**config.mk**
```make
export PLATFORM = ihp-sg13g2
export DESIGN_NAME = imem_loader
export DESIGN_NICKNAME = d
export VERILOG_FILES = /design/src/rtl/imem_loader.sv
export SDC_FILE = /design/constraint.sdc
export NUM_CORES = 1
export LEC_CHECK = 0
export BUFFER_PORTS_ARGS = -buffer_cell sg13g2_buf_4
export CORE_MARGIN = 17
export CORE_UTILIZATION = 45
export CTS_CLUSTER_SIZE = 4
export DETAILED_ROUTE_END_ITERATION = 12
export PLACE_DENSITY = 0.69
export SYNTH_ARGS = -nofsm -noshare
export SYNTH_HDL_FRONTEND = slang
export SYNTH_SLANG_ARGS = --single-unit
```
**constraint.sdc**
```tcl
create_clock -name clock -period 5.11 [get_ports clock]
set_input_delay 0.2555 -clock clock [delete_from_list [all_inputs] [get_ports clock]]
set_output_delay 0.2555 -clock clock [all_outputs]
set_load 0.005 [all_outputs]
```
**src/rtl/imem_loader.sv**
```systemverilog
// imem_loader: writable instruction memory for the basic processor.
// A host streams a length word, the data words and an XOR checksum word
// over a valid/ready handshake. The processor keeps a combinational read
// port, which returns zero while a load holds the processor stalled.
module imem_loader #(
    parameter int WORD_W = 8,
    parameter int OP_W   = 3
) (
    input  logic                   clock,
    input  logic                   reset,
    input  logic                   load_start,
    input  logic                   ld_valid,
    input  logic [WORD_W-1:0]      ld_data,
    output logic                   ld_ready,
    output logic                   cpu_hold,
    output logic                   load_ok,
    output logic                   load_err,
    input  logic [WORD_W-OP_W-1:0] Iaddress,
    output logic [WORD_W-1:0]      Idata
);

    localparam int A_W   = WORD_W - OP_W;
    localparam int DEPTH = 2 ** A_W;

    // A length field of zero stands for a full-depth load, which needs the
    // extra bit of the remaining-word counter.
    localparam logic [A_W:0]   FULL_LEN  = {1'b1, {A_W{1'b0}}};
    localparam logic [A_W:0]   REM_ONE   = {{A_W{1'b0}}, 1'b1};
    localparam logic [A_W-1:0] WPTR_ONE  = {{(A_W-1){1'b0}}, 1'b1};

    typedef enum logic [1:0] {
        IDLE  = 2'd0,
        LEN   = 2'd1,
        DATA  = 2'd2,
        CHECK = 2'd3
    } state_t;

    state_t             state_q;
    logic [A_W-1:0]     wptr_q;
    logic [A_W:0]       remaining_q;
    logic [WORD_W-1:0]  csum_q;
    logic               load_ok_q;
    logic               load_err_q;
    logic [WORD_W-1:0]  mem_q [DEPTH];

    logic               xfer;
    logic               memWrite;

    // The loader is ready in every state except IDLE, so ready and hold are
    // both straight decodes of the registered state.
    assign ld_ready = (state_q != IDLE);
    assign cpu_hold = (state_q != IDLE);
    assign xfer     = ld_valid && ld_ready;

    // A restart request wins over a simultaneous word, so that word is dropped.
    assign memWrite = xfer && !load_start && (state_q == DATA);

    assign load_ok  = load_ok_q;
    assign load_err = load_err_q;

    // While a load is in progress the processor sees the same all-zero word
    // an unprogrammed ROM location would return.
    assign Idata = cpu_hold ? '0 : mem_q[Iaddress];

    // Session sequencer: framing, write pointer, running checksum and flags.
    always_ff @(posedge clock or posedge reset) begin
        if (reset) begin
            state_q     <= IDLE;
            wptr_q      <= '0;
            remaining_q <= '0;
            csum_q      <= '0;
            load_ok_q   <= 1'b0;
            load_err_q  <= 1'b0;
        end else if (load_start) begin
            state_q    <= LEN;
            wptr_q     <= '0;
            csum_q     <= '0;
            load_ok_q  <= 1'b0;
            load_err_q <= 1'b0;
        end else if (xfer) begin
            case (state_q)
                LEN: begin
                    if (ld_data[A_W-1:0] == '0) begin
                        remaining_q <= FULL_LEN;
                    end else begin
                        remaining_q <= {1'b0, ld_data[A_W-1:0]};
                    end
                    state_q <= DATA;
                end
                DATA: begin
                    csum_q      <= csum_q ^ ld_data;
                    wptr_q      <= wptr_q + WPTR_ONE;
                    remaining_q <= remaining_q - REM_ONE;
                    if (remaining_q == REM_ONE) begin
                        state_q <= CHECK;
                    end
                end
                CHECK: begin
                    if (ld_data == csum_q) begin
                        load_ok_q <= 1'b1;
                    end else begin
                        load_err_q <= 1'b1;
                    end
                    state_q <= IDLE;
                end
                default: begin
                    state_q <= IDLE;
                end
            endcase
        end
    end

    // Instruction storage; reset clears every word so an unloaded memory reads zero.
    always_ff @(posedge clock or posedge reset) begin
        if (reset) begin
            for (int i = 0; i < DEPTH; i++) begin
                mem_q[i] <= '0;
            end
        end else if (memWrite) begin
            mem_q[wptr_q] <= ld_data;
        end
    end

endmodule

```
==> results of run 1 <==
[final timing paths]
check,depth (start not counted),slack [ps],from,endpoint
worst max-delay path,9,2660,Iaddress[0],Idata[0]
worst min-delay path,2,50,load_start,csum_q[3]
worst max register to register,5,2840,state_q[1],mem_q[48]
worst min register to register,2,290,load_err,load_err
max in group asynchronous,8,3580,reset,mem_q[22]
min in group asynchronous,3,250,reset,mem_q[123]
[power breakdown]
| part | internal (mW) | switching, mW |
|---|---|---|
| logic | 0.108 | 0.121 |
| registers | 3.01 | 0.0188 |
| clock network | 2.73 | 0.941 |
[per-stage QoR]
step	area, um^2	instances	total power [mW]	utilization, %
floorplan	24360	976	3.229	-
global placement	24670	1016	3.277	46.05
detailed placement	24670	1016	3.279	46.05
CTS	29050	1114	6.937	54.23
global route	29050	1114	7.060	54.23
finish	29050	1114	6.931	54.23
[per-layer routing]
metal | vias up | wire, um | GRT usage, % | share of wire, %
Metal3 | 127 | 21560 | 14.39 | 48
Metal1 | 4063 | - | - | -
Metal4 | 5 | 730 | 0 | 1.6
Metal5 | - | 19 | 0 | 0.042
Metal2 | 3957 | 22580 | 19.05 | 50
[placed cells by master, fill, tap and decap left out, drive strengths merged]
cell and count:
a221oi 8, mux4 56, nand2 23, or3 2, nor4 7, mux2 294
or4 1, nor2b 9, and3 2, nand3b 1, inv 13, xnor2 12
a22oi 9, nor3 10, nand4 7, a21o 1, buf 249, nand3 19
nand2b 20, and2 8, o21ai 27, and4 1, xor2 9, a21oi 9
or2 1, nor2 37, dfrbpq 279
[worst max-delay path, stage by stage]
cell and delay, ps:
sg13g2_buf_4 100, sg13g2_buf_1 300, sg13g2_buf_1 240, sg13g2_buf_1 370, sg13g2_mux4_1 260, sg13g2_mux2_1 110, sg13g2_nor3_1 40, sg13g2_nor4_1 320
sg13g2_buf_4 190
[layout make-up]
| type | instances | area [um^2] | area share [%] |
|---|---|---|---|
| multi-input cells | 573 | 9625 | 33.13 |
| inverters | 12 | 67.13 | 0.2311 |
| clock inverters | 1 | 5.443 | 0.01874 |
| repair buffers | 152 | 1306 | 4.497 |
| clock buffers | 97 | 4378 | 15.07 |
| flip-flops and latches | 279 | 13670 | 47.05 |
[registers in the layout (all words and copies together), names as in the netlist]
name / cells
mem_q: 256
csum_q: 8
remaining_q: 6
wptr_q: 5
state_q: 2
load_err: 1
load_ok: 1
[logic make-up after synthesis]
kind of cell | synth area share (%)
AO/OA/AOI/OAI | 2.271
XOR/XNOR | 1.251
buffers and inverters | 4.373
flip-flops | 56.11
multiplexers | 30.66
AND/OR/NAND/NOR | 5.333
==> impl_metrics.tcl, run 1 <==
set metrics [dict create \
    area_growth_pct 19.26 \
    clock-skew-final_ps 12.43 \
    fin_setup_tns_ps 0 \
    grt-ovfl-total 0 \
    postSynthAreaPerCell_um2 24.96 \
    achievable-frequency_ghz 0.4083 \
    grt_max_degree 17 \
    p_leak_nw 1807 \
    num_antenna_cells 0 \
    initial_core_util_pct 45.47 \
    report.final.setup_viol 0 \
    yosysSeqAreaShare_pct 56.11 \
    arrival_time_reported_for_the_critical_path_endpoint_ps 2190 \
    dpl.hpwl_um 31640 \
    vdd.ir_drop.worst_v 0.01065 \
    synth_area_leader_cell "sg13g2_dfrbpq_1" \
    wl_um 44880 \
    post_cts_resize_count 0 \
    ys_top_cells_by_count "sg13g2_mux2_1 (294), sg13g2_dfrbpq_1 (279), sg13g2_buf_1 (59)" \
    critPathRequiredTime_ps 4850 \
    grt_first_pass_wirelength_um 67860 \
    io_pins 29 \
    max-clock-path-buffers 3 \
    vias 8152 \
    syn_nets 993 \
    clk_pin_slew_worst_paths_ps 20 \
    io_buffers 28 \
    transition_at_the_pin_with_the_smallest_max_transition_slack_ps 1017 \
    synth_flop_cell "sg13g2_dfrbpq_1" \
    ant_nets 0 \
    crit_path_end_kind "primary output" \
    sort_of_element_at_the_start_of_the_critical_path "primary input" \
    finalHoldViolations 0 \
    fin_worst_hold_slack_ps 51.08 \
    failing_checks "fanout limit" \
    num-nets-final 1122 \
    clock_sink_count 279 \
    h-tree-depth 4 \
    synthMostInstantiatedCell "sg13g2_mux2_1" \
    filler_cell_count 2573 \
    grt_setup_unrepaired "no" \
    finalWorstPathRequiredPeriod_ps 2449 \
    n_tap_cell 0 \
    dr.first_iter.drc_count 368 \
    buffer_count_from_post_cts_setup_fixing 0 \
    hp-class "primary input to flip-flop" \
    cts_hold_buffers 0 \
    fp-row-count 61 \
    clock_tree_from_tritoncts "built" \
    post-place-ws_ps 2662 \
    setup_slack_ps 2661 \
    grt_antenna_before_repair 0 \
    postSynthRegisterBits 279 \
    coreArea_um2 53570 \
    outcome "finished, violations left" \
    report.final.slew_viol_count 0 \
    wl_per_cell_um 40.29 \
    first_global_vias 8926 \
    via_per_inst 7.318 \
    power_density_nw_per_um2 238.6 \
    fp.dieH_um 266.7 \
    drcViolationCount 0 \
    insertion_delay_ps 400 \
    syn-cell-area_um2 24360 \
    groute.usage.overall_pct 8.252 \
    dieWidth_um 266.7 \
    syn_inst 976 \
    crit_fanout 8 \
    synth_largest_type_area_fraction_pct 56.11 \
    layout-drive-gt1-share_pct 11.40 \
    die-area_um2 71100 \
    netlist_top_cells_area "sg13g2_dfrbpq_1 (56%), sg13g2_mux2_1 (22%), sg13g2_mux4_1 (8.8%)" \
    fanout_violations 1 \
    synth.lib_cells_used.distinct 31 \
    ys.warnings.count 1 \
    drtPass1Iterations 4 \
    cts-buffers-inserted 87 \
    maxCapViolCount 0 \
    crit_type "primary input to primary output" \
    slew_headroom_pct 59.44 \
    period_share_pct 47.94 \
    gpl.final_weighted_congestion 0.4620 \
    clock-root-buffer "sg13g2_buf_8" \
]
No activity file was read; power rests on OpenSTA's default activity.
==> run 2: changes to the inputs <==
- ABC_AREA: not set -> 1
- PLACE_DENSITY: 0.69 -> 0.67
- clock period: 5.11 -> 2.4 ns (I/O delays scaled with it)
==> impl_metrics.tcl, run 2 <==
set metrics [dict create \
    transition_at_the_pin_with_the_smallest_max_transition_slack_ps 437.7 \
    fanout_violations 1 \
    p_leak_nw 1886 \
    hold_start "load_start" \
    path_cells "buf_4, buf_1, buf_1, buf_1, nand3_1, nand3_1, nand3_1, nand3_1, nor2b_1, buf_4" \
    fraction_of_the_mapped_netlist_area_in_compound_gates_pct 12.00 \
    critPathRequiredTime_ps 2280 \
    global_route_metal4_usage_pct 0.2040 \
    wl_metal2_um 27770 \
    groute.usage.overall_pct 9.354 \
    finalWorstPathRequiredPeriod_ps 1840 \
    timing.critical_path.mode_cell "sg13g2_nand3_1" \
    r2r.worst_path.cells 11 \
    via_per_inst 6.519 \
    die-area_um2 75470 \
    syn-cell-area_um2 26070 \
    arrival_time_reported_for_the_critical_path_endpoint_ps 1720 \
    synth_area_leader_cell "sg13g2_dfrbpq_1" \
    setup_slack_ps 559.8 \
    num-nets-final 1906 \
    fp.dieH_um 274.7 \
    max-clock-path-buffers 3 \
    dr.first_iter.drc_count 818 \
    num_antenna_cells 0 \
    fp-row-count 63 \
    peak_per_stage_delay_on_the_critical_path_ps 260 \
    grt_max_degree 17 \
    insertion_delay_ps 400 \
    syn_nets 1687 \
    muxShareOfSynthArea_pct 0 \
    worstHoldPathCells 3 \
    report.final.slew_viol_count 0 \
    postSynthRegisterBits 279 \
    io_pins 29 \
    power_density_nw_per_um2 508.5 \
    wl_per_cell_um 28.54 \
    grt_use_metal3_pct 15.03 \
    drtPass1Iterations 4 \
    setup.worst_path.start "Iaddress[0]" \
    slew_headroom_pct 82.55 \
    hp-class "primary input to flip-flop" \
    report.final.setup_viol 0 \
    gpl.final_weighted_congestion 0.4599 \
    outcome "finished, violations left" \
    setup.reg_to_reg.worst_slack_ps 640 \
    r2r-end "mem_q[195]" \
    detailroute.wirelength.metal4_um 2206 \
    postSynthAreaPerCell_um2 15.61 \
    fin_setup_tns_ps 0 \
    netlist_top_cells_area "sg13g2_dfrbpq_1 (52%), sg13g2_nand2_1 (11%), sg13g2_o21ai_1 (10%)" \
    crit_type "primary input to primary output" \
    mostFrequentLayoutCell "sg13g2_nand2_1" \
    grt_setup_unrepaired "no" \
    sort_of_element_at_the_start_of_the_critical_path "primary input" \
    top_regs "mem_q x256, csum_q x8, remaining_q x6" \
    largest_register_ffs 256 \
    clk_pin_slew_worst_paths_ps 20 \
    crit_path_end_kind "primary output" \
    cts-buffers-inserted 87 \
    clock-root-buffer "sg13g2_buf_8" \
    clock-skew-final_ps 6.676 \
    wl_metal3_um 24140 \
    io_buffers 28 \
    grt-ovfl-total 0 \
    n_tap_cell 0 \
    yosys.area_share.simple_pct 25.07 \
    post-place-ws_ps 560.1 \
    ys.warnings.count 1 \
    clock_sink_count 279 \
    vdd.ir_drop.worst_v 0.02455 \
    wl_um 54160 \
    initial_core_util_pct 45.62 \
    area_growth_pct 17.92 \
    totalPowerFinal_mw 15.64 \
    clock_tree_from_tritoncts "built" \
    largest_family_of_logic_cells_by_synthesized_area "simple AND/OR/NAND/NOR gates" \
    period_share_pct 76.68 \
    grt_first_pass_wirelength_um 84100 \
    coreArea_um2 57150 \
    syn_inst 1670 \
    fin_worst_hold_slack_ps 249.7 \
    dieWidth_um 274.7 \
    mostFrequentLayoutCells "sg13g2_nand2_1 (393), sg13g2_o21ai_1 (296), sg13g2_dfrbpq_1 (279)" \
    first_global_vias 12334 \
    yosys.area_share.xor_xnor_pct 0.4453 \
    h-tree-depth 4 \
    failing_checks "fanout limit" \
    yosysSeqAreaShare_pct 52.42 \
    finalHoldViolations 0 \
    registers.top_by_ff_count "mem_q" \
    ant_nets 0 \
    drcViolationCount 0 \
    busiest_layer "Metal2" \
    layout-drive-gt1-share_pct 8.219 \
    synthMostInstantiatedCell "sg13g2_nand2_1" \
    vias 12374 \
    post_cts_resize_count 0 \
    grt.metal2_usage_pct 23.03 \
    crit_fanout 8 \
    grt_antenna_before_repair 0 \
    endpoint_of_the_worst_hold_timing_path "load_err" \
    maxCapViolCount 0 \
    achievable-frequency_ghz 0.5434 \
    slowest_stage "sg13g2_buf_1" \
    dpl.hpwl_um 39440 \
    ys_top_cells_by_count "sg13g2_nand2_1 (393), sg13g2_o21ai_1 (296), sg13g2_dfrbpq_1 (279)" \
    synth.lib_cells_used.distinct 27 \
    synth_largest_type_area_fraction_pct 52.42 \
    worstReg2RegStart "state_q[1]" \
    synth_flop_cell "sg13g2_dfrbpq_1" \
]
[run 2: cell types whose count changed after synthesis, moves of 18 or more]
cell / change
sg13g2_buf_2: -18
sg13g2_o21ai_1: +269
sg13g2_mux4_1: -56
sg13g2_inv_1: +75
sg13g2_nand2_1: +370
sg13g2_a21oi_1: +36
sg13g2_mux2_1: -294
sg13g2_buf_4: +26
sg13g2_nand3_1: +187
sg13g2_nand2b_1: +75
sg13g2_nand3b_1: +24
[run 2: per-stage QoR]
step | std cells | util, % | area, um^2
6_report | 1898 | 53.80 | 30750
5_1_grt | 1898 | 53.80 | 30750
4_1_cts | 1898 | 53.80 | 30750
3_5_place_dp | 1789 | 45.82 | 26190
3_3_place_gp | 1789 | 45.82 | 26190
2_1_floorplan | 1670 | - | 26080
[run 2: how the worst max path moves through the flow]
stage / end / slack [ps] / depth (start not counted)
after floorplan: csum_q[0] / 850 / 1
after global placement: Idata[7] / 540 / 10
after detailed placement: Idata[5] / 560 / 10
after CTS: Idata[5] / 540 / 10
after global routing: Idata[7] / 430 / 10
final: Idata[7] / 560 / 10
[run 2: cells by family (layout without fill, tap and decap cells)]
| group | count (synthesis) | count (layout) |
|---|---|---|
| xor gates and xnor gates | 8 | 8 |
| AOI/OAI and AO/OA | 344 | 344 |
| buffers and inverters | 244 | 472 |
| and+or+nand+nor | 795 | 795 |
| DFF | 279 | 279 |
[run 2: final cells by class]
type | count | area (um^2)
Fill cell | 3065 | 26410
Sequential cell | 279 | 13670
Multi-Input combinational cell | 1147 | 9783
Clock buffer | 97 | 4378
Timing Repair Buffer | 282 | 2384
Inverter | 92 | 529.8
Clock inverter | 1 | 5.443
[run 2: worst max-delay path, delay by kind of cell]
family / cells / cell delay [ps]
simple gates: 5 / 650
buf+inv: 5 / 940
[run 2: timing repair]
| item | 4_1_cts | 5_1_grt |
|---|---|---|
| setup buffers | 0 | 0 |
| hold endpoints to repair | 17 | 0 |
| hold buffers | 11 | 0 |
[run 2: power by group]
group | internal (mW) | switching, mW | total, mW
Combinational | 0.337 | 0.599 | 0.936
Clock | 5.81 | 2.01 | 7.82
Sequential | 6.75 | 0.122 | 6.88
Total | 12.9 | 2.73 | 15.6
[run 2: metal layers]
| layer | vias to the layer above | part of all wire, % |
|---|---|---|
| Metal1 | 6161 | - |
| Metal2 | 5868 | 51 |
| Metal3 | 339 | 45 |
| Metal4 | 6 | 4.1 |
| Metal5 | - | 0.092 |
==> run 3: changes to the inputs <==
- clock period: 2.4 -> 1.7 ns (I/O delays scaled with it)
==> impl_metrics.tcl, run 3 (synthesis results as in run 2) <==
set metrics [dict create \
    outcome "finished, violations left" \
    failing_checks "fanout limit" \
    top_regs "mem_q x256, csum_q x8, remaining_q x6" \
    grt_antenna_before_repair 0 \
    clock_sink_count 279 \
    report.final.setup_viol 0 \
    grt-ovfl-total 0 \
    final_area_um2 31040 \
    dr.first_iter.drc_count 814 \
    clock-root-buffer "sg13g2_buf_8" \
    groute.usage.overall_pct 9.529 \
    hp-class "primary input to async pin" \
    post_cts_resize_count 0 \
    max-clock-path-buffers 3 \
    transition_at_the_pin_with_the_smallest_max_transition_slack_ps 396.6 \
    grt_first_pass_wirelength_um 85640 \
    filler_cell_count 3052 \
    crit_fanout 8 \
    setup_slack_ps 108.0 \
    layout-drive-gt1-share_pct 9.573 \
    cts-buffers-inserted 87 \
    io_buffers 28 \
    ant_nets 0 \
    critPathRequiredTime_ps 1620 \
    fp.dieH_um 274.7 \
    io_pins 29 \
    finalHoldViolations 0 \
    die-area_um2 75470 \
    post-place-ws_ps 152.6 \
    coreArea_um2 57150 \
    vdd.ir_drop.worst_v 0.02024 \
    fin_setup_tns_ps 0 \
    drcViolationCount 0 \
    clock-skew-final_ps 11.83 \
    mostFrequentLayoutCells "sg13g2_nand2_1 (393), sg13g2_o21ai_1 (296), sg13g2_dfrbpq_1 (279)" \
    clk_pin_slew_worst_paths_ps 20 \
    report.final.slew_viol_count 0 \
    num-nets-final 1930 \
    gpl.final_weighted_congestion 0.4538 \
    maxCapViolCount 0 \
    dpl.hpwl_um 39820 \
    arrival_time_reported_for_the_critical_path_endpoint_ps 1510 \
    mostFrequentLayoutCell "sg13g2_nand2_1" \
    insertion_delay_ps 400 \
    largest_register_ffs 256 \
    area_growth_pct 19.06 \
    layout.area.seq_um2 13670 \
    drtPass1Iterations 5 \
    p_leak_nw 1866 \
    clock_tree_from_tritoncts "built" \
    wl_per_cell_um 28.58 \
    crit_path_end_kind "primary output" \
    sort_of_element_at_the_start_of_the_critical_path "primary input" \
    fin_worst_hold_slack_ps 88.68 \
    wl_metal2_um 27860 \
    wl_um 54930 \
    grt_max_degree 17 \
    n_tap_cell 0 \
    final_core_util_pct 54.32 \
    num_antenna_cells 0 \
    h-tree-depth 4 \
    first_global_vias 12349 \
    fanout_violations 1 \
    registers.top_by_ff_count "mem_q" \
    placed_instance_area_um2 26470 \
    vias 12381 \
    via_per_inst 6.442 \
    detailroute.wirelength.metal4_um 2388 \
    achievable-frequency_ghz 0.6281 \
    multi_input_comb_area_um2 9783 \
    period_share_pct 93.65 \
    finalWorstPathRequiredPeriod_ps 1592 \
    initial_core_util_pct 45.62 \
    crit_type "primary input to primary output" \
    wl_metal3_um 24590 \
    dieWidth_um 274.7 \
    fp-row-count 63 \
    power_density_nw_per_um2 712.2 \
    slew_headroom_pct 84.18 \
]
-- run 3: metrics by stage --
step / total power [mW] / std cells
floorplan: 10.58 / 1670
global placement: 11.03 / 1811
CTS: 22.11 / 1919
finish: 22.11 / 1922
detailed placement: 11.07 / 1811
global route: 22.62 / 1922
-- run 3: worst max-delay path: stages --
cell and delay, ps:
sg13g2_buf_4 120, sg13g2_inv_1 150, sg13g2_buf_8 130, sg13g2_buf_2 130, sg13g2_buf_1 130, sg13g2_a21oi_1 80, sg13g2_nand2_1 70, sg13g2_nand3_1 60
sg13g2_nand3_1 140, sg13g2_nand3_1 70, sg13g2_nor2b_1 180, sg13g2_buf_4 150
-- run 3: layout make-up --
class                      instances  area share (%)
inverter                          92           1.707
sequential                       279           44.03
clock inverter                     1         0.01753
timing repair buffer             306           8.632
clock buffer                      97           14.10
multi-input combinational       1147           31.51
-- run 3: power by group --
| group | internal [mW] | total [mW] | switching [mW] |
|---|---|---|---|
| logic | 0.493 | 1.35 | 0.861 |
| registers | 9.53 | 9.71 | 0.174 |
| clock network | 8.20 | 11.0 | 2.84 |
-- run 3: layer usage --
metal | share of wire, % | track usage, %
Metal2 | 51 | 23.21
Metal3 | 45 | 15.38
Metal4 | 4.3 | 0.3117
Metal5 | 0.17 | 0.05413
-- run 3: worst paths after layout --
check	start	endpoint	slack, ps	depth (start not counted)
worst min-delay path	reset	mem_q[117]	90	3
worst min register to register	mem_q[129]	mem_q[129]	280	2
min in group clock	load_start	load_ok	210	3
worst max register to register	state_q[1]	mem_q[177]	140	10
worst max-delay path	Iaddress[0]	Idata[2]	110	12
max in group asynchronous	reset	mem_q[250]	1070	5
-- run 3: what timing repair did --
item,CTS,global route
setup buffers,0,3
endpoints found under the hold margin,24,0
hold buffers,10,0
setup endpoints to repair,0,3
